This design was run with a modified .lib file in place of the original IHP SG13G2 PDK's. Gate delays, capacitances and power were changed (see the excerpt below), so these are not the results of the original IHP SG13G2. The PDK's .lef, .gds and wire RC files are unchanged.

### src/rtl/multicycle_ctrl_fsm.sv
// Multicycle RISC-V control sequencer: fetch/decode/execute/writeback plus handshaked I/O-bus states.
// Optional macro IO_TIMEOUT_EN adds an abort-to-FAULT timer on the I/O wait states.
module multicycle_ctrl_fsm #(
  parameter int unsigned STATE_W    = 4,
  parameter int unsigned IO_TIMEOUT = 255
) (
  input  logic               clk,
  input  logic               rst_n,
  input  logic [6:0]         op,
  input  logic [2:0]         funct3,
  input  logic               funct7_5,
  input  logic               Zero,
  input  logic               in_valid,
  input  logic               out_ready,
  output logic               PCWrite,
  output logic               AdrSrc,
  output logic               IRWrite,
  output logic               MemWrite,
  output logic               RegWrite,
  output logic [1:0]         ResultSrc,
  output logic [1:0]         ALUSrcA,
  output logic [1:0]         ALUSrcB,
  output logic [1:0]         ImmSrc,
  output logic [2:0]         ALUControl,
  output logic               InputSRC,
  output logic               OutputSRC,
  output logic               in_ack,
  output logic               out_valid,
  output logic               fault,
  output logic [STATE_W-1:0] state_dbg
);

  localparam logic [6:0] OP_LW  = 7'b0000011;
  localparam logic [6:0] OP_SW  = 7'b0100011;
  localparam logic [6:0] OP_R   = 7'b0110011;
  localparam logic [6:0] OP_BEQ = 7'b1100011;

  typedef enum logic [3:0] {
    S_INIT   = 4'd0,
    S_FETCH  = 4'd1,
    S_DECODE = 4'd2,
    S_MEMADR = 4'd3,
    S_MEMRD  = 4'd4,
    S_MEMWB  = 4'd5,
    S_MEMWR  = 4'd6,
    S_EXECR  = 4'd7,
    S_ALUWB  = 4'd8,
    S_BEQ    = 4'd9,
    S_IOIN   = 4'd10,
    S_IOOUT  = 4'd11,
    S_FAULT  = 4'd12
  } state_t;

  typedef struct packed {
    logic       pc_update;
    logic       branch;
    logic       adr_src;
    logic       ir_write;
    logic       mem_write;
    logic       reg_write;
    logic [1:0] result_src;
    logic [1:0] alu_src_a;
    logic [1:0] alu_src_b;
    logic [1:0] imm_src;
    logic [2:0] alu_control;
    logic       input_src;
    logic       output_src;
    logic       out_valid;
    logic       fault;
  } ctrl_t;

  state_t state, next_state;
  ctrl_t  ctrl_q, ctrl_d;
  logic   r_legal;
  logic   io_expired;
  logic   io_in_hs;

  assign r_legal = (funct3 == 3'b000) || (funct3 == 3'b010) || (funct3 == 3'b110) ||
                   (funct3 == 3'b111) || ((funct3 == 3'b101) && funct7_5);

  // Timer for I/O waits; counts cycles spent in IOIN/IOOUT without a handshake.
`ifdef IO_TIMEOUT_EN
  localparam int unsigned TO_W = $clog2(IO_TIMEOUT + 1);
  logic [TO_W-1:0] io_cnt;
  logic            io_wait;

  assign io_wait    = ((state == S_IOIN) && !in_valid) || ((state == S_IOOUT) && !out_ready);
  assign io_expired = (io_cnt == TO_W'(IO_TIMEOUT - 1));

  always_ff @(posedge clk or negedge rst_n) begin
    if (!rst_n) begin
      io_cnt <= '0;
    end else if (io_wait && !io_expired) begin
      io_cnt <= io_cnt + TO_W'(1);
    end else begin
      io_cnt <= '0;
    end
  end
`else
  assign io_expired = 1'b0;
  // IO_TIMEOUT only matters when the timer is built.
  if (IO_TIMEOUT == 0) begin : g_timeout_unused
  end
`endif

  always_ff @(posedge clk or negedge rst_n) begin
    if (!rst_n) begin
      state  <= S_INIT;
      ctrl_q <= '0;
    end else begin
      state  <= next_state;
      ctrl_q <= ctrl_d;
    end
  end

  // Next state, then the Moore controls of that state so they are registered alongside it.
  always_comb begin
    next_state = state;
    ctrl_d     = '0;
    case (state)
      S_INIT:   next_state = S_FETCH;
      S_FETCH:  next_state = S_DECODE;
      S_DECODE: begin
        if ((op == OP_LW) || (op == OP_SW)) next_state = S_MEMADR;
        else if (op == OP_R)                next_state = r_legal ? S_EXECR : S_FAULT;
        else if (op == OP_BEQ)              next_state = S_BEQ;
        else                                next_state = S_FAULT;
      end
      S_MEMADR: begin
        if (op == OP_LW) next_state = (funct3 == 3'b111) ? S_IOIN : S_MEMRD;
        else             next_state = (funct3 == 3'b111) ? S_IOOUT : S_MEMWR;
      end
      S_MEMRD:  next_state = S_MEMWB;
      S_MEMWB:  next_state = S_FETCH;
      S_MEMWR:  next_state = S_FETCH;
      S_EXECR:  next_state = S_ALUWB;
      S_ALUWB:  next_state = S_FETCH;
      S_BEQ:    next_state = S_FETCH;
      S_IOIN: begin
        if (in_valid)        next_state = S_FETCH;
        else if (io_expired) next_state = S_FAULT;
      end
      S_IOOUT: begin
        if (out_ready)       next_state = S_FETCH;
        else if (io_expired) next_state = S_FAULT;
      end
      S_FAULT:  next_state = S_FAULT;
      default:  next_state = S_FAULT;
    endcase

    case (next_state)
      S_FETCH: begin
        ctrl_d.ir_write   = 1'b1;
        ctrl_d.alu_src_b  = 2'b10;
        ctrl_d.result_src = 2'b10;
        ctrl_d.pc_update  = 1'b1;
      end
      S_DECODE: begin
        ctrl_d.alu_src_a = 2'b01;
        ctrl_d.alu_src_b = 2'b01;
        ctrl_d.imm_src   = 2'b10;
      end
      S_MEMADR: begin
        ctrl_d.alu_src_a = 2'b10;
        ctrl_d.alu_src_b = 2'b01;
        ctrl_d.imm_src   = (op == OP_SW) ? 2'b01 : 2'b00;
      end
      S_MEMRD: ctrl_d.adr_src = 1'b1;
      S_MEMWB: begin
        ctrl_d.result_src = 2'b01;
        ctrl_d.reg_write  = 1'b1;
      end
      S_MEMWR: begin
        ctrl_d.adr_src   = 1'b1;
        ctrl_d.mem_write = 1'b1;
      end
      S_EXECR: begin
        ctrl_d.alu_src_a = 2'b10;
        case (funct3)
          3'b000:  ctrl_d.alu_control = funct7_5 ? 3'b001 : 3'b000;
          3'b010:  ctrl_d.alu_control = 3'b101;
          3'b110:  ctrl_d.alu_control = 3'b011;
          3'b111:  ctrl_d.alu_control = 3'b010;
          3'b101:  ctrl_d.alu_control = 3'b110;
          default: ctrl_d.alu_control = 3'b000;
        endcase
      end
      S_ALUWB: ctrl_d.reg_write = 1'b1;
      S_BEQ: begin
        ctrl_d.alu_src_a   = 2'b10;
        ctrl_d.alu_control = 3'b001;
        ctrl_d.branch      = 1'b1;
      end
      S_IOIN: begin
        ctrl_d.input_src  = 1'b1;
        ctrl_d.result_src = 2'b01;
      end
      S_IOOUT: begin
        ctrl_d.output_src = 1'b1;
        ctrl_d.out_valid  = 1'b1;
      end
      S_FAULT: ctrl_d.fault = 1'b1;
      default: ctrl_d = '0;
    endcase
  end

  // Input handshake is the only path where in_valid reaches outputs directly.
  assign io_in_hs   = (state == S_IOIN) && in_valid;

  assign PCWrite    = ctrl_q.pc_update | (ctrl_q.branch & Zero);
  assign AdrSrc     = ctrl_q.adr_src;
  assign IRWrite    = ctrl_q.ir_write;
  assign MemWrite   = ctrl_q.mem_write;
  assign RegWrite   = ctrl_q.reg_write | io_in_hs;
  assign ResultSrc  = ctrl_q.result_src;
  assign ALUSrcA    = ctrl_q.alu_src_a;
  assign ALUSrcB    = ctrl_q.alu_src_b;
  assign ImmSrc     = ctrl_q.imm_src;
  assign ALUControl = ctrl_q.alu_control;
  assign InputSRC   = ctrl_q.input_src;
  assign OutputSRC  = ctrl_q.output_src;
  assign in_ack     = io_in_hs;
  assign out_valid  = ctrl_q.out_valid;
  assign fault      = ctrl_q.fault;
  assign state_dbg  = STATE_W'(state);

endmodule

### config.mk
export PLATFORM = ihp-sg13g2
export DESIGN_NAME = multicycle_ctrl_fsm
export DESIGN_NICKNAME = d
export VERILOG_FILES = /design/src/rtl/multicycle_ctrl_fsm.sv
export SDC_FILE = /design/constraint.sdc
export NUM_CORES = 1
export LEC_CHECK = 0
export ABC_CLOCK_PERIOD_IN_PS = 2150
export CAP_MARGIN = 30
export CORE_AREA = 18 18 81 84
export CTS_CLUSTER_SIZE = 6
export DETAILED_ROUTE_END_ITERATION = 10
export DIE_AREA = 0 0 99 102
export DONT_BUFFER_PORTS = 1
export GPL_ROUTABILITY_DRIVEN = 0
export GPL_TIMING_DRIVEN = 0
export LIB_FILES = /design/modified/sg13g2_stdcell_typ_1p20V_25C.lib
export PLACE_DENSITY = 0.7
export SYNTH_ARGS = -nofsm -noshare
export SYNTH_HDL_FRONTEND = slang
export SYNTH_SLANG_ARGS = --single-unit
### constraint.sdc
create_clock -name clk -period 2.15 [get_ports clk]
set_clock_uncertainty 0.2 [all_clocks]
set_input_delay 0.1075 -clock clk [delete_from_list [all_inputs] [get_ports clk]]
set_output_delay 0.1075 -clock clk [all_outputs]
set_load 0.05 [all_outputs]
### ihp-sg13g2_excerpts/config.mk
# Excerpt of ihp-sg13g2/config.mk
# A value set with ?= is a default, which the design's own settings replace.
export DONT_USE_CELLS += \
sg13g2_lgcp_1 \
sg13g2_sighold \
sg13g2_slgcp_1 \
sg13g2_dfrbp_2
export IO_PLACER_V ?= Metal2
export IO_PLACER_H ?= Metal3
export CORE_MARGIN ?= 17.5
export PLACE_DENSITY ?= 0.65
export MIN_ROUTING_LAYER    ?= Metal2
export MAX_ROUTING_LAYER    ?= Metal5
### ihp-sg13g2_excerpts/tech.lef
# Excerpt of ihp-sg13g2/lef/sg13g2_tech.lef
LAYER Metal1
  TYPE ROUTING ;
  DIRECTION HORIZONTAL ;
  PITCH 0.42 ;
  WIDTH 0.16 ;
END Metal1
LAYER Metal2
  TYPE ROUTING ;
  DIRECTION VERTICAL ;
  PITCH 0.48 ;
  WIDTH 0.20 ;
END Metal2
LAYER Metal3
  TYPE ROUTING ;
  DIRECTION HORIZONTAL ;
  PITCH 0.42 ;
  WIDTH 0.20 ;
END Metal3
LAYER Metal4
  TYPE ROUTING ;
  DIRECTION VERTICAL ;
  PITCH 0.48 ;
  WIDTH 0.20 ;
END Metal4
LAYER Metal5
  TYPE ROUTING ;
  DIRECTION HORIZONTAL ;
  PITCH 0.42 ;
  WIDTH 0.20 ;
END Metal5
# Excerpt of ihp-sg13g2/lef/sg13g2_stdcell.lef
SITE CoreSite
  CLASS CORE ;
  SIZE 0.48 BY 3.78 ;
END CoreSite
### ihp-sg13g2_excerpts/setRC.tcl
# Excerpt of ihp-sg13g2/setRC.tcl
# Resistance in kohm and capacitance in pF, per um of wire. Final timing uses extracted values instead.
set_layer_rc -layer Metal2 -resistance 2.53519E-03 -capacitance 1.69121E-04
set_layer_rc -layer Metal3 -resistance 1.54329E-03 -capacitance 1.82832E-04
set_layer_rc -layer Metal4 -resistance 6.31424E-04 -capacitance 1.66454E-04
set_layer_rc -layer Metal5 -resistance 6.84051E-04 -capacitance 8.57431E-05
set_wire_rc -signal -resistance 2.07259E-03 -capacitance 1.73072E-04
set_wire_rc -clock -resistance 2.48603E-03 -capacitance 1.44812E-04
### ihp-sg13g2_excerpts/modified/cells.lib
/* modified .lib (not the original values) */
/* Excerpt of the modified library that the flow read. It holds, for a selection of cell families,
   the type with the most instances after synthesis of the first run. It also covers part of the
   worst setup path after layout of the first run. Delay tables are given for some arcs of that
   path, cut to the rows and columns near its slews and loads. Further tables are examples, with
   their first few index points only. Other cells, attributes and tables are omitted. */
/* /design/modified/sg13g2_stdcell_typ_1p20V_25C.lib (modified) */
library (sg13g2_stdcell_typ_1p20V_25C) {
  delay_model : table_lookup;
  capacitive_load_unit (1,pf);
  leakage_power_unit : "1pW";
  time_unit : "1ns";
  voltage_unit : "1V";
  nom_voltage : 1.2;
  power_lut_template (POWER_7x7ds1) {
    variable_1 : input_transition_time;
    variable_2 : total_output_net_capacitance;
  }
  lu_table_template (TIMING_DELAY_7x7ds1) {
    variable_1 : input_net_transition;
    variable_2 : total_output_net_capacitance;
  }
  power_lut_template (passive_POWER_7x1ds1) {
    variable_1 : input_transition_time;
  }
  cell (sg13g2_a21o_1) {
    area : 12.7008;
    cell_leakage_power : 136.135;
    pin (X) {
      direction : "output";
      function : "((A1*A2)+B1)";
      timing () {
        related_pin : "A1";
        timing_sense : positive_unate;
        timing_type : combinational;
        cell_rise (TIMING_DELAY_7x7ds1) {
          index_1 ("0.0186, 0.0966");
          index_2 ("0.001, 0.0234, 0.039");
          values ( \
            "0.106615, 0.199927, 0.258024", \
            "0.153969, 0.247446, 0.305515" \
          );
        }
      }
    }
    pin (A1) {
      direction : "input";
      capacitance : 0.00383179;
    }
    pin (A2) {
      direction : "input";
      capacitance : 0.00395835;
    }
    pin (B1) {
      direction : "input";
      capacitance : 0.0037106;
    }
  }
  cell (sg13g2_and3_1) {
    area : 12.7008;
    cell_leakage_power : 129.063;
    pin (X) {
      direction : "output";
      function : "(A*B*C)";
    }
    pin (A) {
      direction : "input";
      capacitance : 0.00278929;
    }
    pin (B) {
      direction : "input";
      capacitance : 0.00276585;
    }
    pin (C) {
      direction : "input";
      capacitance : 0.00277473;
    }
  }
  cell (sg13g2_and4_1) {
    area : 14.5152;
    pin (X) {
      direction : "output";
      function : "(A*B*C*D)";
      timing () {
        related_pin : "A";
        timing_sense : positive_unate;
        timing_type : combinational;
        cell_rise (TIMING_DELAY_7x7ds1) {
          index_1 ("0.0966, 0.174, 0.3294, 0.6408");
          index_2 ("0.001, 0.0234");
          values ( \
            "0.21579, 0.34112", \
            "0.252637, 0.379342", \
            "0.308268, 0.437994", \
            "0.387862, 0.527141" \
          );
        }
      }
    }
    pin (A) {
      direction : "input";
      capacitance : 0.00260675;
    }
    pin (B) {
      direction : "input";
      capacitance : 0.00274537;
    }
    pin (C) {
      direction : "input";
      capacitance : 0.00274031;
    }
    pin (D) {
      direction : "input";
      capacitance : 0.00274907;
    }
  }
  cell (sg13g2_buf_1) {
    area : 7.2576;
    cell_leakage_power : 145.618;
    pin (X) {
      direction : "output";
      function : "A";
    }
    pin (A) {
      direction : "input";
      capacitance : 0.00307821;
    }
  }
  cell (sg13g2_buf_2) {
    area : 9.072;
    pin (X) {
      direction : "output";
      function : "A";
      timing () {
        related_pin : "A";
        timing_sense : positive_unate;
        timing_type : combinational;
        cell_fall (TIMING_DELAY_7x7ds1) {
          index_1 ("0.174, 0.3294, 0.6408");
          index_2 ("0.001, 0.0468");
          values ( \
            "0.126029, 0.193343", \
            "0.161027, 0.23329", \
            "0.208384, 0.289696" \
          );
        }
      }
    }
    pin (A) {
      direction : "input";
      capacitance : 0.00356219;
    }
  }
  cell (sg13g2_dfrbpq_1) {
    area : 48.9888;
    cell_leakage_power : 433.939;
    pin (Q) {
      direction : "output";
      function : "IQ";
    }
    pin (CLK) {
      direction : "input";
      capacitance : 0.00335131;
      internal_power () {
        rise_power (passive_POWER_7x1ds1) {
          index_1 ("0.0186, 0.0966");
          values ( \
            "0.00718042, 0.00692933" \
          );
        }
      }
    }
    pin (D) {
      direction : "input";
      capacitance : 0.00171774;
    }
    pin (RESET_B) {
      direction : "input";
      capacitance : 0.00615486;
    }
    ff (IQ,IQN) {
      clear : "RESET_B'";
      clocked_on : "CLK";
      next_state : "D";
    }
  }
  cell (sg13g2_dfrbpq_2) {
    area : 50.8032;
    pin (Q) {
      direction : "output";
      function : "IQ";
      timing () {
        related_pin : "CLK";
        timing_sense : non_unate;
        timing_type : rising_edge;
        cell_fall (TIMING_DELAY_7x7ds1) {
          index_1 ("0.0186, 0.0966");
          index_2 ("0.078, 0.1296");
          values ( \
            "0.420123, 0.51135", \
            "0.479816, 0.570948" \
          );
        }
      }
    }
    pin (CLK) {
      direction : "input";
      capacitance : 0.00336266;
    }
    pin (D) {
      direction : "input";
      capacitance : 0.00172217;
    }
    pin (RESET_B) {
      direction : "input";
      capacitance : 0.00620817;
    }
    ff (IQ,IQN) {
      clear : "RESET_B'";
      clocked_on : "CLK";
      next_state : "D";
    }
  }
  cell (sg13g2_inv_1) {
    area : 5.4432;
    cell_leakage_power : 44.7323;
    pin (Y) {
      direction : "output";
      function : "!(A)";
      timing () {
        related_pin : "A";
        timing_sense : negative_unate;
        timing_type : combinational;
        cell_rise (TIMING_DELAY_7x7ds1) {
          index_1 ("0.0186, 0.0966");
          index_2 ("0.001, 0.0234");
          values ( \
            "0.0275567, 0.113762", \
            "0.0533768, 0.170688" \
          );
        }
      }
    }
    pin (A) {
      direction : "input";
      capacitance : 0.00375636;
    }
  }
  cell (sg13g2_mux2_1) {
    area : 18.144;
    cell_leakage_power : 192.144;
    pin (X) {
      direction : "output";
      function : "(!S*A0)+(S*A1)";
      timing () {
        related_pin : "A0";
        timing_sense : positive_unate;
        timing_type : combinational;
        cell_rise (TIMING_DELAY_7x7ds1) {
          index_1 ("0.0186, 0.0966");
          index_2 ("0.001, 0.0234");
          values ( \
            "0.117421, 0.222382", \
            "0.170204, 0.27566" \
          );
        }
      }
    }
    pin (A0) {
      direction : "input";
      capacitance : 0.00311422;
    }
    pin (A1) {
      direction : "input";
      capacitance : 0.00323076;
    }
    pin (S) {
      direction : "input";
      capacitance : 0.00565635;
    }
  }
  cell (sg13g2_nand2b_1) {
    area : 9.072;
    cell_leakage_power : 92.605;
    pin (Y) {
      direction : "output";
      function : "!(!A_N*B)";
    }
    pin (A_N) {
      direction : "input";
      capacitance : 0.0027803;
    }
    pin (B) {
      direction : "input";
      capacitance : 0.00375146;
    }
  }
  cell (sg13g2_nand3b_1) {
    area : 12.7008;
    pin (Y) {
      direction : "output";
      function : "!(!A_N*B*C)";
      timing () {
        related_pin : "A_N";
        timing_sense : positive_unate;
        timing_type : combinational;
        cell_rise (TIMING_DELAY_7x7ds1) {
          index_1 ("0.0966, 0.174, 0.3294");
          index_2 ("0.001, 0.0234");
          values ( \
            "0.166092, 0.288715", \
            "0.206016, 0.32947", \
            "0.262835, 0.389241" \
          );
        }
      }
    }
    pin (A_N) {
      direction : "input";
      capacitance : 0.00275597;
    }
    pin (B) {
      direction : "input";
      capacitance : 0.00368663;
    }
    pin (C) {
      direction : "input";
      capacitance : 0.0037074;
    }
  }
  cell (sg13g2_nor2_1) {
    area : 7.2576;
    cell_leakage_power : 101.167;
    pin (Y) {
      direction : "output";
      function : "!(A+B)";
      internal_power () {
        related_pin : "B";
        rise_power (POWER_7x7ds1) {
          index_1 ("0.0186, 0.0966, 0.174");
          index_2 ("0.001, 0.0234, 0.039");
          values ( \
            "0.00152439, 0.00180951, 0.00181122", \
            "0.00146746, 0.00163666, 0.0016609", \
            "0.00157262, 0.00162156, 0.00163455" \
          );
        }
      }
    }
    pin (A) {
      direction : "input";
      capacitance : 0.00367922;
    }
    pin (B) {
      direction : "input";
      capacitance : 0.00353206;
    }
  }
  cell (sg13g2_nor4_2) {
    area : 21.7728;
    pin (Y) {
      direction : "output";
      function : "!(A+B+C+D)";
      timing () {
        related_pin : "A";
        timing_sense : negative_unate;
        timing_type : combinational;
        cell_rise (TIMING_DELAY_7x7ds1) {
          index_1 ("0.0186, 0.0966, 0.174");
          index_2 ("0.001, 0.0468");
          values ( \
            "0.11454, 0.397697", \
            "0.14076, 0.424484", \
            "0.157913, 0.444604" \
          );
        }
      }
    }
    pin (A) {
      direction : "input";
      capacitance : 0.00696824;
    }
    pin (B) {
      direction : "input";
      capacitance : 0.00691776;
    }
    pin (C) {
      direction : "input";
      capacitance : 0.00686319;
    }
    pin (D) {
      direction : "input";
      capacitance : 0.0066961;
    }
  }
  cell (sg13g2_o21ai_1) {
    area : 9.072;
    cell_leakage_power : 101.312;
    pin (Y) {
      direction : "output";
      function : "!((A1+A2)*B1)";
      timing () {
        related_pin : "A1";
        timing_sense : negative_unate;
        timing_type : combinational;
        cell_rise (TIMING_DELAY_7x7ds1) {
          index_1 ("0.0186, 0.0966");
          index_2 ("0.001, 0.0234, 0.039");
          values ( \
            "0.103604, 0.346622, 0.513025", \
            "0.14779, 0.39685, 0.563692" \
          );
        }
      }
      internal_power () {
        related_pin : "B1";
        rise_power (POWER_7x7ds1) {
          index_1 ("0.0186, 0.0966, 0.174");
          index_2 ("0.001, 0.0234, 0.039");
          values ( \
            "0.00122556, 0.00159721, 0.00159169", \
            "0.00111457, 0.0014264, 0.00145461", \
            "0.00122187, 0.00132172, 0.0014204" \
          );
        }
      }
    }
    pin (A1) {
      direction : "input";
      capacitance : 0.00397843;
    }
    pin (A2) {
      direction : "input";
      capacitance : 0.00394191;
    }
    pin (B1) {
      direction : "input";
      capacitance : 0.00378736;
    }
  }
  cell (sg13g2_or2_1) {
    area : 9.072;
    cell_leakage_power : 119.491;
    pin (X) {
      direction : "output";
      function : "(A+B)";
    }
    pin (A) {
      direction : "input";
      capacitance : 0.00333281;
    }
    pin (B) {
      direction : "input";
      capacitance : 0.00310111;
    }
  }
  cell (sg13g2_or2_2) {
    area : 10.8864;
    pin (X) {
      direction : "output";
      function : "(A+B)";
      timing () {
        related_pin : "A";
        timing_sense : positive_unate;
        timing_type : combinational;
        cell_fall (TIMING_DELAY_7x7ds1) {
          index_1 ("0.174, 0.3294");
          index_2 ("0.001, 0.0468");
          values ( \
            "0.31484, 0.45893", \
            "0.381989, 0.532615" \
          );
        }
      }
    }
    pin (A) {
      direction : "input";
      capacitance : 0.00331572;
    }
    pin (B) {
      direction : "input";
      capacitance : 0.0030829;
    }
  }
  cell (sg13g2_xor2_1) {
    area : 14.5152;
    cell_leakage_power : 194.058;
    pin (X) {
      direction : "output";
      function : "(A^B)";
      timing () {
        related_pin : "A";
        timing_sense : non_unate;
        timing_type : combinational;
        cell_rise (TIMING_DELAY_7x7ds1) {
          index_1 ("0.0186, 0.0966");
          index_2 ("0.001, 0.0234");
          values ( \
            "0.0775186, 0.25168", \
            "0.115288, 0.295372" \
          );
        }
      }
    }
    pin (A) {
      direction : "input";
      capacitance : 0.00792847;
    }
    pin (B) {
      direction : "input";
      capacitance : 0.00708714;
    }
  }
}
Results with the modified .lib:
# [Yosys cells after proc, flatten, opt, wreduce, memory -nomap -nowiden]
# Cells that the tools add are included.
[totals] ff_bits=24 inputBits=16
[classes] eq_ne=31 mux=26 bitwise=3 n_reduce_logical=15
[op_table] cell="equality test 4 bit, second input constant" count=9
[op_table] cell="equality test 4 x 3 -> 1 bit, second input constant" count=8
[op_table] cell="two-way mux 4 bit" count=8
[op_table] cell="case mux 4 bit (8 select lines)" count=1
[op_table] cell="equality test 4 x 2 -> 1 bit, second input constant" count=4
[op_table] cell="case mux 2 bit (2 select lines)" count=4
[op_table] cell="case mux 3 bit (5 select lines)" count=1
[op_table] cell="equality test 7 x 6 -> 1 bit, second input constant" count=2
[op_table] cell="equality test 3 bit, second input constant" count=3
[op_table] cell="two-way mux 1 bit" count=9
[op_table] cell="equality test 4 x 1 -> 1 bit, second input constant" count=2
[op_table] cell="OR reduction 2 bit" count=4
[op_table] cell="equality test 7 x 2 -> 1 bit, second input constant" count=1
[op_table] cell="equality test 7 bit, second input constant" count=1
[op_table] cell="case mux 3 bit (2 select lines)" count=1
[op_table] cell="logical OR 1 bit" count=5
[op_table] cell="OR reduction 5 bit" count=1
[op_table] cell="logical NOT 4 bit" count=1
[op_table] cell="equality test 3 x 2 -> 1 bit, second input constant" count=1
[op_table] cell="logical NOT 3 bit" count=1
[op_table] cell="two-way mux 3 bit" count=1
[op_table] cell="OR reduction 3 bit" count=1
[op_table] cell="logical AND 1 bit" count=2
[op_table] cell="two-way mux 2 bit" count=1
[op_table] cell="other kinds (2)" count=3

# [Logic depth before layout (Yosys ltp)]
# Gate-level depths: netlist of the first run.
[depth] ltp_word=12 depth_mapped=8 mapped_depth_nobuf=7

# [Worst setup path after synthesis of the first run]
# OpenSTA, ideal clock, no wires.
[synth_path] path_kind="reg-to-reg" start="register state[1] (netlist: state_dbg[1])" end="register ctrl_q (netlist bit ALUSrcB[0])" setup_ns=0.238 arrival_ns=2.259 path_slack_ns=-0.547 path_stages_with_launch=7 period_less_slack_ns=2.697 cell_sequence="dfrbpq_1 -> nand2b_2 -> nor4_1 -> and4_1 -> nand3b_1 -> nand4_1 -> nand2b_1"
[synth_rtl] item="start: declaration" line="72" rtl="state_t state, next_state;"
[synth_rtl] item="start signal: assignment" line="111" rtl="state <= next_state;"
[synth_rtl] item="end signal: assignment" line="112" rtl="ctrl_q <= ctrl_d;"
[synth_rtl] item="end: declaration" line="73" rtl="ctrl_t ctrl_q, ctrl_d;"

# [Cells and area after synthesis of the first run, for the excerpt's cell types]
[synth_cells_by_type] cell_type="dfrbpq_1" count=20 area_um2=979.8
[synth_cells_by_type] cell_type="nor2_1" count=14 area_um2=101.6
[synth_cells_by_type] cell_type="buf_1" count=12 area_um2=87.1
[synth_cells_by_type] cell_type="o21ai_1" count=10 area_um2=90.7
[synth_cells_by_type] cell_type="inv_1" count=8 area_um2=43.5
[synth_cells_by_type] cell_type="nand2b_1" count=6 area_um2=54.4
[synth_cells_by_type] cell_type="or2_1" count=6 area_um2=54.4
[synth_cells_by_type] cell_type="a21o_1" count=5 area_um2=63.5
[synth_cells_by_type] cell_type="or2_2" count=3 area_um2=32.7
[synth_cells_by_type] cell_type="and3_1" count=2 area_um2=25.4
[synth_cells_by_type] cell_type="nand3b_1" count=2 area_um2=25.4
[synth_cells_by_type] cell_type="mux2_1" count=1 area_um2=18.1
[synth_cells_by_type] cell_type="and4_1" count=1 area_um2=14.5
[synth_cells_by_type] cell_type="xor2_1" count=1 area_um2=14.5
[synth_cells_by_type] cell_type="other types (13)" count=31 area_um2=315.7
[synth_cells_by_type] cell_type="all cells" count=122 area_um2=1921.4

# [Worst setup path after layout of the first run, arc by arc]
# Loads are pin plus wire capacitance. Wire resistance can move a delay away from a plain table lookup.
[layout_launch] path_kind="reg-to-reg" launch_clk_at_ns=0.2069
[layout_path_arcs] cell_type="dfrbpq_2" arc="CLK to Q" edge_in_out="rise to fall" input_wire_delay_ns=0.0000 input_slew_ns=0.0645 output_load_pF=0.0862 cell_delay_ns=0.4676 out_arrival_ns=0.6745
[layout_path_arcs] cell_type="or2_2" arc="A to X" edge_in_out="fall to fall" input_wire_delay_ns=0.0024 input_slew_ns=0.2221 output_load_pF=0.0127 cell_delay_ns=0.3731 out_arrival_ns=1.0500
[layout_path_arcs] cell_type="nor4_2" arc="A to Y" edge_in_out="fall to rise" input_wire_delay_ns=0.0001 input_slew_ns=0.0889 output_load_pF=0.0120 cell_delay_ns=0.2060 out_arrival_ns=1.2560
[layout_path_arcs] cell_type="and4_1" arc="A to X" edge_in_out="rise to rise" input_wire_delay_ns=0.0001 input_slew_ns=0.1813 output_load_pF=0.0114 cell_delay_ns=0.3143 out_arrival_ns=1.5704
[layout_path_arcs] cell_type="nand3b_1" arc="A_N to Y" edge_in_out="rise to rise" input_wire_delay_ns=0.0001 input_slew_ns=0.1072 output_load_pF=0.0119 cell_delay_ns=0.2311 out_arrival_ns=1.8016
[layout_path_arcs] cell_type="nand4_1" arc="D to Y" edge_in_out="rise to fall" input_wire_delay_ns=0.0002 input_slew_ns=0.1607 output_load_pF=0.0059 cell_delay_ns=0.3089 out_arrival_ns=2.1107
[layout_path_arcs] cell_type="buf_2" arc="A to X" edge_in_out="fall to fall" input_wire_delay_ns=0.0001 input_slew_ns=0.2529 output_load_pF=0.0157 cell_delay_ns=0.1661 out_arrival_ns=2.2768
[layout_path_arcs] cell_type="nor4_2" arc="C to Y" edge_in_out="fall to rise" input_wire_delay_ns=0.0002 input_slew_ns=0.0455 output_load_pF=0.0066 cell_delay_ns=0.1372 out_arrival_ns=2.4143
[layout_path_end] arrival_ns=2.4144 t_required_ns=1.9360 path_slack_ns=-0.4784

Results with the modified .lib:
==> impl.org, run 1 <==
** Clock network
- For this design, the sink count on the clock tree is 20.
- The tree is rooted in a sg13g2_buf_2.
- Worst-case clock buffer depth :: 2
- TritonCTS created 5 clock buffers.
- TritonCTS built the clock tree.
- Clock insertion delay at the later pin of the skew report :: 210 ps
- Deepest level of the CTS H-tree :: 2
- After clock tree synthesis, the clock-pin slew on the worst setup and hold paths is roughly 70 ps.

** STA
- The final count of hold timing violations came to 0.
- The max-fanout violation count is 0.
- Total Negative Setup Slacks :: -3580 ps
- Setup repair after global routing could not meet its margin everywhere.
- Maximum clock frequency :: 0.380 GHz
- After layout, the minimum clock period comes to roughly 2600 ps.
- Final cycle utilization of the critical path :: 122%
- Final number of max-transition violations :: 0
- Slew @ Worst Pin :: 423 ps
- Slew headroom :: between 80% and 90%
- Smallest setup slack after layout :: -478 ps
- Setup-violating endpoint count in the final report :: 15

** GRT
- Entering global routing, the biggest net connects 21 pins.
- Total routing usage reported by global routing :: 5.42%
- Via count of the first global-routing pass :: 888
- The number of antenna violations at the first check in global routing came to 0.
- Summed over all layers, the global routing overflow is 0.
- First-pass GRT wire length :: between 5000 and 6000 um

** Pwr
- P_leak :: roughly 110 nW
- PD cells :: approximately 560 nW/um^2
- VDD sags by at most around 0.0035 V.

** Worst setup path
- In this design, the stage delay of the slowest critical-path cell is 470 ps.
- The kind of cell with the highest combined delay along the critical path is simple AND/OR/NAND/NOR gates.
- Together, buffers and inverters on the worst path number 1.
- Endpoint type of the worst setup path :: flop
- Data arrival at the endpoint of the critical path :: roughly 2400 ps
- Maximum fanout encountered on the critical timing path :: 7
- Cell repeated most along the worst path :: sg13g2_nor4_2
- At the worst endpoint, the required time is about 1900 ps.
- The largest individual stage delay along the critical path comes from the cell sg13g2_dfrbpq_2.
- Cells along the critical path :: or2_2 -> nor4_2 -> and4_1 -> nand3b_1 -> nand4_1 -> buf_2 -> nor4_2
- Setup CP Type :: flop to flop
- STA classifies the critical path startpoint as a flop.

** Drt
- After detailed routing, the average wire length per cell comes to around 25 um.
- The routed design has a little over 4000 um of wire.
- The routed layout has just under 1,000 vias.
- Final ANT Viol Nets :: 0
- Initial DRC Count :: 120
- After detailed routing, the Metal3 layer carries between 1500 and 2000 um of wire.
- The detailed router put a total of 2250 um of wire on Metal2.
- Routed length on Metal4 :: 227 um
- Detailed-route vias per instance :: ~6
- DRC violation count after routing :: 0
- Pre-Repair DR Iteration Count :: 4

** Placement
- Number of placed cells counting well taps :: approximately 120
- Post-place setup slack :: -863 ps
- Once detailed placement completed, the half-perimeter wirelength came to approximately 2700 um.
- Number of buffers inserted by port buffering :: 0

** Layout
- Ratio of cells with drive above 1 in the final layout :: between 20% and 30%
- Layout area overhead :: 27.5%
- The net count of the finished layout is 180.
- Commonest non-fill, non-tap cell in the layout :: sg13g2_buf_1
- Number of cells in the finished layout apart from fillers :: around 170
- The number of antenna diodes in the final layout is 0.
- In the layout the commonest cells are 36 x sg13g2_buf_1, 16 x sg13g2_dfrbpq_1, 12 x sg13g2_nor2_1.

** Status
- The final reports fail on setup timing.
- Run status :: finished, violations left

** Logic synthesis
- A synthesized cell averages roughly 16 um^2.
- Number of nets produced by synthesis :: ~140
- Summing the areas of all xor and xnor instances in the mapped netlist gives 0.755% of the synthesized area.
- Portion of the post-synthesis area used by sequential elements :: 51.0%
- Synthesis inferred 20 register bits.
- Yosys warning total :: 1
- After synthesis, the share of cell area in mux cells is less than 1%.
- Largest family of logic cells by synthesized area :: simple AND/OR/NAND/NOR gates
- Compound-gate portion of the synthesized area :: between 10% and 20%
- Area fraction in and, or, nand and nor cells after synthesis :: 27.9%
- Unique masters post-synth :: 27
- Syn Inst Count :: 122
- Mapped Area :: between 1500 and 2000 um^2

** Die
- Initial standard-cell utilization of the core :: ~48%
- Horiz. Die Dim :: 99 um
- The floorplan step set the die height to just over 100 um.
- Well Taps :: 0
- After floorplanning, the core was divided into 17 placement rows.
- The die covers around 10,000 um^2.
- In this run the count of I/O pins placed on the die edge is 41.
- Core area :: 4010 um^2

** Job
- Max_cap viols :: 0

** Worst hold path
- Worst hold path type :: input port to flop
## final cells by class
class	instances	area, um^2
buffer	14	125
clock buffer	8	67.1
fill	213	1560
inverter	8	50.8
multi-input combinational	80	833
sequential	20	987
timing repair buffer	35	386
## final timing paths
| check | from | endpoint | slack (ps) | cells after the start |
|---|---|---|---|---|
| min in group asynchronous | rst_n | MemWrite | 480 | 2 |
| setup reg to reg | state_dbg[3] | ImmSrc[0] | -480 | 7 |
| setup / recovery | state_dbg[3] | ImmSrc[0] | -480 | 7 |
| max in group asynchronous | rst_n | state_dbg[3] | 920 | 3 |
| hold / removal | funct3[1] | ALUControl[0] | 50 | 4 |
| hold reg to reg | state_dbg[1] | ALUSrcA[0] | 540 | 1 |
## report_power, final
group | internal (mW) | switching (mW)
clock | 0.0439 | 0.0859
combinational | 0.217 | 0.435
sequential | 0.431 | 0.162
## cells by family (layout without fill, tap and decap cells)
group,count (synthesis),in the layout
simple gates,57,57
buf+inv,22,65
compound gates,21,21
flops,20,20
xor+xnor,1,1
mux,1,1
## layer usage
metal,vias up,track usage (%),part of all wire (%)
Metal1,502,-,-
Metal2,447,15.3,56
Metal3,40,7.21,39
Metal4,0,0,5.6
Metal5,-,0,0
## Yosys cell counts
library cell	number	share of area, %
sg13g2_xor2_1	1	0.76
sg13g2_nand2_2	1	0.57
sg13g2_a221oi_1	1	0.76
sg13g2_and3_1	2	1.3
sg13g2_nand3b_1	2	1.3
sg13g2_a21oi_1	5	2.4
sg13g2_or4_1	1	0.76
sg13g2_a21o_1	5	3.3
sg13g2_or2_2	3	1.7
sg13g2_buf_1	12	4.5
sg13g2_nand2_1	3	1.1
sg13g2_and4_1	1	0.76
sg13g2_nand2b_2	1	0.76
sg13g2_nand3_1	4	1.9
sg13g2_nand4_1	1	0.57
sg13g2_nand2b_1	6	2.8
sg13g2_o21ai_1	10	4.7
sg13g2_or2_1	6	2.8
sg13g2_inv_1	8	2.3
sg13g2_mux2_1	1	0.94
sg13g2_dfrbpq_1	20	51
sg13g2_or3_1	1	0.66
sg13g2_nor2_1	14	5.3
sg13g2_nor4_1	3	1.7
sg13g2_buf_4	2	1.5
sg13g2_nor3_1	7	3.3
sg13g2_nor2b_1	1	0.47
## repair_timing
action | in CTS | in global routing
resized for setup | 9 | 13
setup buffers | 14 | 12
hold endpoints to repair | 24 | 0
endpoints found under the setup margin | 16 | 17
hold buffers | 8 | 0
pin swaps | 7 | 13
## tightest hold or removal path, delay by kind of cell
family / cells / cell delay [ps]
AND/OR/NAND/NOR: 2 / 150
AO/OA/AOI/OAI: 2 / 150
## sequential cells by signal, summed over array words and instances, names as in the netlist
register	cells
ALUSrcB	2
ALUControl	3
ImmSrc	1
ALUSrcA	2
out_valid	1
fault	1
InputSRC	1
AdrSrc	1
state_dbg	4
ctrl_q	2
MemWrite	1
ResultSrc	1
## stage by stage
step / total power [mW] / util, % / hold WS, ps / area, um^2
floorplan: 0.962 / - / 43.2 / 1940
global placement: 1.04 / 48.4 / 61.2 / 1940
detailed placement: 1.04 / 48.6 / 54.7 / 1950
CTS: 1.26 / 57.7 / 38.4 / 2320
global route: 1.45 / 61.1 / 69.0 / 2450
finish: 1.37 / 61.1 / 51.2 / 2450
(Power assumes the default switching activity.)
==> run 2, diff against run 1 <==
--- a/config.mk
+++ b/config.mk
@@ -16,6 +16,7 @@
 export GPL_TIMING_DRIVEN = 0
 export LIB_FILES = /design/modified/sg13g2_stdcell_typ_1p20V_25C.lib
 export PLACE_DENSITY = 0.7
+export SKIP_CTS_REPAIR_TIMING = 1
 export SYNTH_ARGS = -nofsm -noshare
 export SYNTH_HDL_FRONTEND = slang
 export SYNTH_SLANG_ARGS = --single-unit
Results with the modified .lib:
==> run 2 against run 1 <==
The flow finishes with violations (fanout limit, setup timing). Wire length decreased by 1.6%. Register-to-register slack got worse by 120 ps. Worst setup slack lost 120 ps. Count of clock-buffer cells in the layout is the same. Sequential power hardly changed. Combinational power is 3% higher. Final cell count fell by 1.8%. Global-route usage down 0.68 points. Hold slack improved by 2.7 ps. Cell area grew 0.30%. Critical path depth is 2 higher. Critical endpoint unchanged. Largest power group unchanged.
==> impl.org, run 2 (synthesis gave the netlist of run 1 again) <==
** Worst setup path
- Required time at the worst-slack endpoint :: 1940 ps (about the same)
- Setup CP Type :: flop to flop
- Maximum fanout encountered on the critical timing path :: 4 (-3)
- Crit path buffers/inverters :: 3 (+2)
- Data arrival at the endpoint of the critical path :: 2540 ps (+130 ps)
- The signal on the critical path passes through buf_8 -> buf_16 -> or2_2 -> nor4_2 -> and4_1 -> nand3b_1 -> nand4_1 -> buf_1 -> nor4_2.
- STA classifies the critical path endpoint as a flop.
- Launching instance or port of the critical path :: state_dbg[0]
- Kind of launch point of the worst setup path :: flop
- Cell repeated most along the worst path :: sg13g2_nor4_2
- In this design, the largest share of critical-path delay is due to simple AND/OR/NAND/NOR gates.
- The largest stage delay on the critical path was 440 ps (-30 ps).
- Start of the worst register-to-register path :: state_dbg[0]
- Slowest CP cell :: sg13g2_dfrbpq_2

** Pwr
- The maximum vdd drop was 0.00887 V (+160%).
- The cell leakage power is 114 nW (+1.0%).
- The power density over the cells was 567 nW/um^2 (+1.1%).
- The post-route total power came to 1.39 mW (+1.4%).

** Drt
- The number of design-rule violations left by the first detailed-router iteration came to 87 (-28%).
- The detailed-router iteration count before antenna repair was 4 (unchanged).
- DRC violation count after routing :: 0 (unchanged)
- The via count came to 937 (-5.3%).
- The routed wire length is 3980 um (-1.6%).
- Final ANT Viol Nets :: 0 (unchanged)
- Detailed-route vias per instance :: 5.78 (-3.5%)
- WL/cell :: 24.6 um (+0.24%)

** STA
- Slew headroom :: 75.4% (-7.7 points)
- Final cycle utilization of the critical path :: 128% (+5.4 points)
- Worst hold-check slack :: 53.8 ps (+2.66 ps)
- Max-fanout violation count :: 1 (+1)
- The maximum clock rate was 0.364 GHz (-4.2%).
- Setup-violating endpoint count in the final report :: 16 (+1)
- Smallest setup slack after layout :: -595 ps (-117 ps)
- Setup repair after global routing missed its margin :: true
- Final number of max-transition violations :: 0 (unchanged)
- Slew @ Worst Pin :: 616 ps (+193 ps)
- Final Hold Viols :: 0 (unchanged)
- The time the worst path needs with I/O delays and setup came to 2740 ps (+117 ps).

** GRT
- The total routing usage reported by global routing came to 4.75% (-0.68 points).
- Antenna violations before repair :: 0 (unchanged)
- The global-route wire length before repair was 5160 um (-13%).
- The largest net degree at the start of global routing was 21 (unchanged).
- Via count of the first global-routing pass :: 798 (-10%)
- The total grt overflow was 0 (unchanged).

** Layout
- Commonest non-fill, non-tap cell in the layout :: sg13g2_buf_1
- The number of flip-flops under the largest register name was 4 (unchanged).
- # diodes :: 0 (unchanged)
- Number of cells in the finished layout apart from fillers :: 162 (-1.8%)
- Ratio of cells with drive above 1 in the final layout :: 22.8% (+2.8 points)
- Commonest cells after routing, fill and taps aside :: 31 x sg13g2_buf_1, 16 x sg13g2_dfrbpq_1, 12 x sg13g2_nor2_1
- Net count of the finished layout :: 177 (-1.7%)
- Fill cell total of the finished layout :: 206 (-3.3%)
- From synthesis to final layout, the design area changed by 27.9%.

** Placement
- The count of input and output buffers came to 0 (unchanged).
- The detailed-placement wirelength estimate is 2650 um (unchanged).
- The pre-CTS worst setup slack was -863 ps (unchanged).
- Number of placed cells counting well taps :: 123 (unchanged)

** Die
- Initial standard-cell utilization of the core :: 47.9% (unchanged)
- The die boundary height is 102 um (unchanged).
- Die Footprint :: 10,100 um^2 (unchanged)
- Well Taps :: 0 (unchanged)
- The total I/O pin count was 41 (unchanged).
- The row count is 17 (unchanged).
- The placeable core region came to 4010 um^2 (unchanged).
- The die outline width is 99 um (unchanged).

** Worst hold path
- The worst hold path begins at funct3[1].
- The path class of the tightest hold or removal check is input port to flop.

** Status
- The final reports fail on fanout limit, setup timing.
- The flow ran to the end, but the final reports show violations.

** Clock network
- The clock latency reported for the late side of the worst-skew pair came to 210 ps (about the same).
- The CTS buffer count came to 5 (unchanged).
- The maximum buffer depth of the clock tree came to 2 (unchanged).
- The number of levels in the clock H-tree came to 2 (unchanged).
- Clock root buffer :: sg13g2_buf_2
- TritonCTS built the clock tree.
- The clock-pin slew on the worst setup and hold paths was 70 ps (about the same).
- The number of clock sinks came to 20 (unchanged).

** Job
- The max-cap violation count came to 0 (unchanged).
-- run 2: path summary, 6_finish.rpt --
kind	endpoint	slack (ps)	depth (start not counted)
max	ImmSrc[0]	-590	9
min	ALUControl[0]	50	4
max reg2reg	ImmSrc[0]	-590	9
min reg2reg	ALUSrcA[0]	530	1
min in group asynchronous	state_dbg[0]	890	1
max in group asynchronous	ALUSrcA[1]	810	1
-- run 2: metal layers --
| layer | wire [um] | global-route usage, % |
|---|---|---|
| Metal5 | 0 | 0 |
| Metal4 | 208 | 0 |
| Metal3 | 1500 | 6.91 |
| Metal2 | 2270 | 12.6 |
-- run 2: layout make-up --
class	instances	area [um^2]	share of cell area, %
Sequential cell	20	987	40.2
Multi-Input combinational cell	80	840	34.2
Timing Repair Buffer	32	385	15.7
Buffer	14	125	5.10
Clock buffer	8	67.1	2.73
Inverter	8	52.6	2.14
-- run 2: report_power, final --
group	switching, mW	internal [mW]	total (mW)
clock network	0.0858	0.0439	0.130
registers	0.162	0.431	0.593
logic	0.444	0.227	0.670
total	0.692	0.701	1.39
-- run 2: worst register-to-register path, stage delays in order, from the launching register on --
cell and delay [ps]:
sg13g2_dfrbpq_2 440, sg13g2_buf_8 140, sg13g2_buf_16 80, sg13g2_or2_2 250, sg13g2_nor4_2 200, sg13g2_and4_1 350
sg13g2_nand3b_1 270, sg13g2_nand4_1 310, sg13g2_buf_1 150, sg13g2_nor4_2 130
-- run 2: through the flow --
step	TNS, ps	area, um^2	utilization, %
2_1_floorplan	-807	1940	-
3_3_place_gp	-4120	1940	48.4
3_5_place_dp	-5890	1950	48.6
4_1_cts	-6700	2010	50.2
5_1_grt	-6280	2460	61.3
6_report	-4610	2460	61.3
==> run 3, diff against run 2 <==
--- a/config.mk
+++ b/config.mk
@@ -5,17 +5,19 @@
 export SDC_FILE = /design/constraint.sdc
 export NUM_CORES = 1
 export LEC_CHECK = 0
+export ABC_AREA = 1
 export ABC_CLOCK_PERIOD_IN_PS = 2150
 export CAP_MARGIN = 30
-export CORE_AREA = 18 18 81 84
+export CORE_ASPECT_RATIO = 1.2
+export CORE_MARGIN = 20
+export CORE_UTILIZATION = 45
 export CTS_CLUSTER_SIZE = 6
 export DETAILED_ROUTE_END_ITERATION = 10
-export DIE_AREA = 0 0 99 102
 export DONT_BUFFER_PORTS = 1
 export GPL_ROUTABILITY_DRIVEN = 0
 export GPL_TIMING_DRIVEN = 0
 export LIB_FILES = /design/modified/sg13g2_stdcell_typ_1p20V_25C.lib
-export PLACE_DENSITY = 0.7
+export PLACE_DENSITY = 0.65
 export SKIP_CTS_REPAIR_TIMING = 1
 export SYNTH_ARGS = -nofsm -noshare
 export SYNTH_HDL_FRONTEND = slang
Results with the modified .lib:
==> run 3 against run 2 <==
The flow finishes with violations (hold timing, fanout limit, setup timing). Core utilization is 6.6 points lower. Critical path type unchanged. Hold slack got worse by 66 ps. Synthesized area rose by 14%. Worst setup slack gained 500 ps. Via count is 1.7% lower. First-iteration DRC count decreased by 75%. Clock power is 21% higher. Sequential power increased by 8.4%. Wire length is 5.3% lower. Cell area increased by 1.2%. Count of clock-buffer cells in the layout shrank 1. Synthesized cell count rose by 30%.
==> impl.org, run 3 <==
** Layout
- Commonest non-fill, non-tap cell in the layout :: sg13g2_nor2_2
- The area of all placed cells without fillers is 2490 um^2 (+1.2%).
- The final net count came to 193 (+9.0%).
- The final antenna diode count is 0 (unchanged).
- Ratio of cells with drive above 1 in the final layout :: 45.2% (+22 points)
- The utilization of the core after routing was 54.6% (-6.6 points).
- The count of fill cells added during filler insertion is 260 (+26%).
- Layout area overhead :: 13.0%
- Number of cells in the finished layout apart from fillers :: 177 (+9.3%)
- Commonest cells after routing, fill and taps aside :: 27 x sg13g2_nor2_2, 25 x sg13g2_nor2_1, 19 x sg13g2_inv_2, 19 x sg13g2_buf_1, 16 x sg13g2_dfrbpq_1
- Number of flip-flops under the largest register name :: 4 (unchanged)

** Worst setup path
- Reg2reg setup slack :: -100 ps (+500 ps)
- Cell repeated most along the worst path :: sg13g2_nor2_2
- R2R Path End :: ALUControl[1]
- The required time at the worst-slack endpoint is 1930 ps (about the same).
- Cells along the critical path :: inv_4 -> nor2_2 -> inv_2 -> nor3_2 -> nor3_2 -> inv_2 -> nor2_2 -> inv_2 -> nor2_2 -> nor2_2 -> inv_4 -> nor4_2
- Start of the worst register-to-register path :: state_dbg[1]
- The worst setup path is captured at a flop.
- Maximum fanout encountered on the critical timing path :: 5 (+1)
- Max stage delay on crit path :: 520 ps (+80 ps)
- Setup CP Type :: flop to flop
- The arrival time of data at the critical path endpoint was 2030 ps (-510 ps).
- Worst reg-to-reg path cell count :: 12 (+3)
- The worst setup path is launched from a flop.
- Slowest CP cell :: sg13g2_dfrbpq_2

** Status
- Run status :: finished, violations left
- Violated checks :: hold timing, fanout limit, setup timing

** GRT
- Pin count of the biggest net entering global routing :: 21 (unchanged)
- The number of antenna violations at the first check in global routing came to 0 (unchanged).
- First-pass GRT wire length :: 5570 um (+7.8%)
- Global route total overflow :: 0 (unchanged)
- The via count of the first global-routing pass is 912 (+14%).
- Total routing usage reported by global routing :: 4.19% (-0.56 points)

** Placement
- The number of cells in the design after placement is 159 (+29%).
- Area after DPL :: 2200 um^2 (+13%)
- Number of buffers inserted by port buffering :: 0 (unchanged)
- The detailed-placement wirelength estimate came to 3040 um (+15%).

** STA
- The final count of hold timing violations came to 2 (+2).
- Post-layout min period :: 2250 ps (-496 ps)
- Setup repair after global routing could not meet its margin everywhere.
- Slew @ Worst Pin :: 623 ps (+6.67 ps)
- Slew headroom :: 75.2% (-0.27 points)
- The setup slack of the critical path after layout is -99.3 ps (+496 ps).
- The maximum clock rate was 0.445 GHz (+22%).
- Setup-violating endpoint count in the final report :: 7 (-9)
- Final cycle utilization of the critical path :: 105% (-23 points)
- The max-fanout violation count came to 1 (unchanged).
- The final-report max-slew violation count came to 0 (unchanged).
- Worst hold-check slack :: -12.3 ps (-66.1 ps)

** Die
- Core area :: 4550 um^2 (+13%)
- The total number of tap cells was 0 (unchanged).
- Horiz. Die Dim :: 104 um (+4.9%)
- The die outline area is 12,100 um^2 (+20%).
- The total I/O pin count came to 41 (unchanged).
- Height of the chip :: 117 um (+14%)
- Initial standard-cell utilization of the core :: 48.3% (+0.41 points)
- The row count was 19 (+2).

** Drt
- Total Wirelength :: 3770 um (-5.3%)
- The average wire per standard cell came to 21.3 um (-13%).
- The number of design-rule violations left by the first detailed-router iteration was 22 (-75%).
- The number of antenna-violating nets in the routed design was 0 (unchanged).
- The average via count per standard cell came to 5.20 (-10%).
- Vias after detailed routing :: 921 (-1.7%)
- The detailed-router iteration count before antenna repair is 4 (unchanged).
- DRC violation count after routing :: 0 (unchanged)

** Pwr
- The cell leakage power came to 143 nW (+25%).
- PD cells :: 616 nW/um^2 (+8.6%)
- The internal power came to 673 uW (-4.0%).
- Clock network fraction of design power :: 10.3% (+1.0 points)
- The switching fraction of total power was 56.0% (+6.3 points).
- Sequential group share of total power :: 42.0% (-0.5 points)
- The net switching component of the power was 856 uW (+24%).
- The maximum vdd drop was 0.00573 V (-35%).
- Share of total power in combinational logic :: 47.7% (-0.4 points)

** Logic synthesis
- Commonest cells in the synthesized netlist :: 29 x sg13g2_nor2_1, 23 x sg13g2_nor2_2, 20 x sg13g2_dfrbpq_1
- Most frequently used cell type in the post-synthesis netlist :: sg13g2_nor2_1
- The top-area cell type share of the netlist area is 44.6% (-6.4 points).
- Mean cell area of the mapped netlist :: 13.8 um^2 (-12%)
- Synthesized flop and latch total :: 20 (unchanged)
- Mapped Area :: 2200 um^2 (+14%)
- Sorting the synthesized cells by area gives the leading types as sg13g2_dfrbpq_1 45%, sg13g2_nor2_2 11%, sg13g2_nor2_1 9.6%, sg13g2_nor3_2 5.9%, sg13g2_inv_2 5.6%.
- The largest total area in the synthesized netlist belongs to sg13g2_dfrbpq_1.
- Top flip-flop cell by instance count after synthesis :: sg13g2_dfrbpq_1
- Unique masters post-synth :: 15 (-44%)
- Syn Inst Count :: 159 (+30%)
- The number of synthesis warnings was 1 (unchanged).
- Number of nets produced by synthesis :: 175 (+27%)
- The register area share after synthesis came to 44.6% (-6.4 points).

** Clock network
- Clock insertion delay at the later pin of the skew report :: 200 ps (about the same)
- Clock Sinks :: 20 (unchanged)
- The CTS buffer count was 5 (unchanged).
- TritonCTS built the clock tree.
- Deepest level of the CTS H-tree :: 2 (unchanged)
- The cell sitting at the root of the clock tree is a sg13g2_buf_4.
- The clock-pin slew on the worst setup and hold paths came to 40 ps (-30 ps).
- Worst-case clock buffer depth :: 2 (unchanged)

** Worst hold path
- Startpoint of the most critical hold path :: funct3[0]
- The cell depth of the worst min-delay path came to 5 (+1).
- The worst hold path terminates at ALUControl[0].
- The min-delay analysis places its worst path in the category input port to flop.

** Job
- Max_cap viols :: 0 (unchanged)
## run 3: cell types whose count changed after synthesis, moves of 3 or more
| cell | before | now |
|---|---|---|
| sg13g2_nand3_1 | 4 | 0 |
| sg13g2_nand2_2 | 1 | 7 |
| sg13g2_inv_1 | 8 | 19 |
| sg13g2_nand2_1 | 3 | 0 |
| sg13g2_nor3_2 | 0 | 8 |
| sg13g2_nor2_1 | 14 | 29 |
| sg13g2_a21o_1 | 5 | 0 |
| sg13g2_nor2_2 | 0 | 23 |
| sg13g2_inv_4 | 0 | 4 |
| sg13g2_inv_2 | 0 | 17 |
| sg13g2_or2_1 | 6 | 0 |
| sg13g2_o21ai_1 | 10 | 0 |
| sg13g2_nand2b_1 | 6 | 0 |
| sg13g2_or2_2 | 3 | 0 |
## run 3: kinds of logic (layout without fill, tap and decap cells)
| family | after synthesis | after routing | synth area share [%] |
|---|---|---|---|
| simple gates | 81 | 81 | 36.6 |
| buf+inv | 52 | 70 | 16.3 |
| flops | 20 | 20 | 44.6 |
| compound gates | 6 | 6 | 2.56 |
## run 3: per-stage QoR
step                TNS [ps]  hold slack (ps)  total power [mW]  setup slack (ps)
finish                  -405            -12.3              1.53             -99.3
floorplan                  0            -6.89              1.20              28.9
CTS                    -1980             -218              1.47              -247
detailed placement     -1540             3.40              1.31              -206
global route           -1300             12.2              1.63              -196
global placement       -1480             6.83              1.30              -225
## run 3: worst max-delay path by stage
stage,from,endpoint,slack (ps)
after global routing,state_dbg[1],ALUControl[1],-200
after floorplan,state_dbg[2],ResultSrc[0],30
after global placement,state_dbg[0],ImmSrc[0],-220
after CTS,state_dbg[0],ResultSrc[0],-250
final,state_dbg[1],ALUControl[1],-100
after detailed placement,state_dbg[2],ImmSrc[0],-210
## run 3: per-layer routing
metal	global-route usage, %	wire (um)	vias up
Metal1	-	-	513
Metal2	10.8	2190	408
Metal3	6.46	1580	0
Metal4	0	0	0
Metal5	0	0	-
## run 3: area by class of cell
| class | count | area (um^2) | share of cell area, % |
|---|---|---|---|
| buffer | 12 | 87.1 | 3.50 |
| multi-input combinational | 87 | 905 | 36.4 |
| clock buffer | 7 | 87.1 | 3.50 |
| inverter | 40 | 285 | 11.5 |
| timing repair buffer | 11 | 134 | 5.40 |
| sequential | 20 | 987 | 39.7 |
## run 3: power groups by stage
| stage | clock [mW] | combinational (mW) | sequential [mW] |
|---|---|---|---|
| floorplan | 0 | 0.577 | 0.620 |
| global placement | 0 | 0.651 | 0.644 |
| detailed placement | 0 | 0.665 | 0.646 |
| CTS | 0.163 | 0.662 | 0.644 |
| global route | 0.177 | 0.800 | 0.657 |
| finish | 0.157 | 0.730 | 0.643 |
## run 3: critical path: cells and delay by family, from the launching register on
kind | cells | cell delay (ps)
and+or+nand+nor | 7 | 950
DFF | 1 | 520
buffers and inverters | 5 | 350
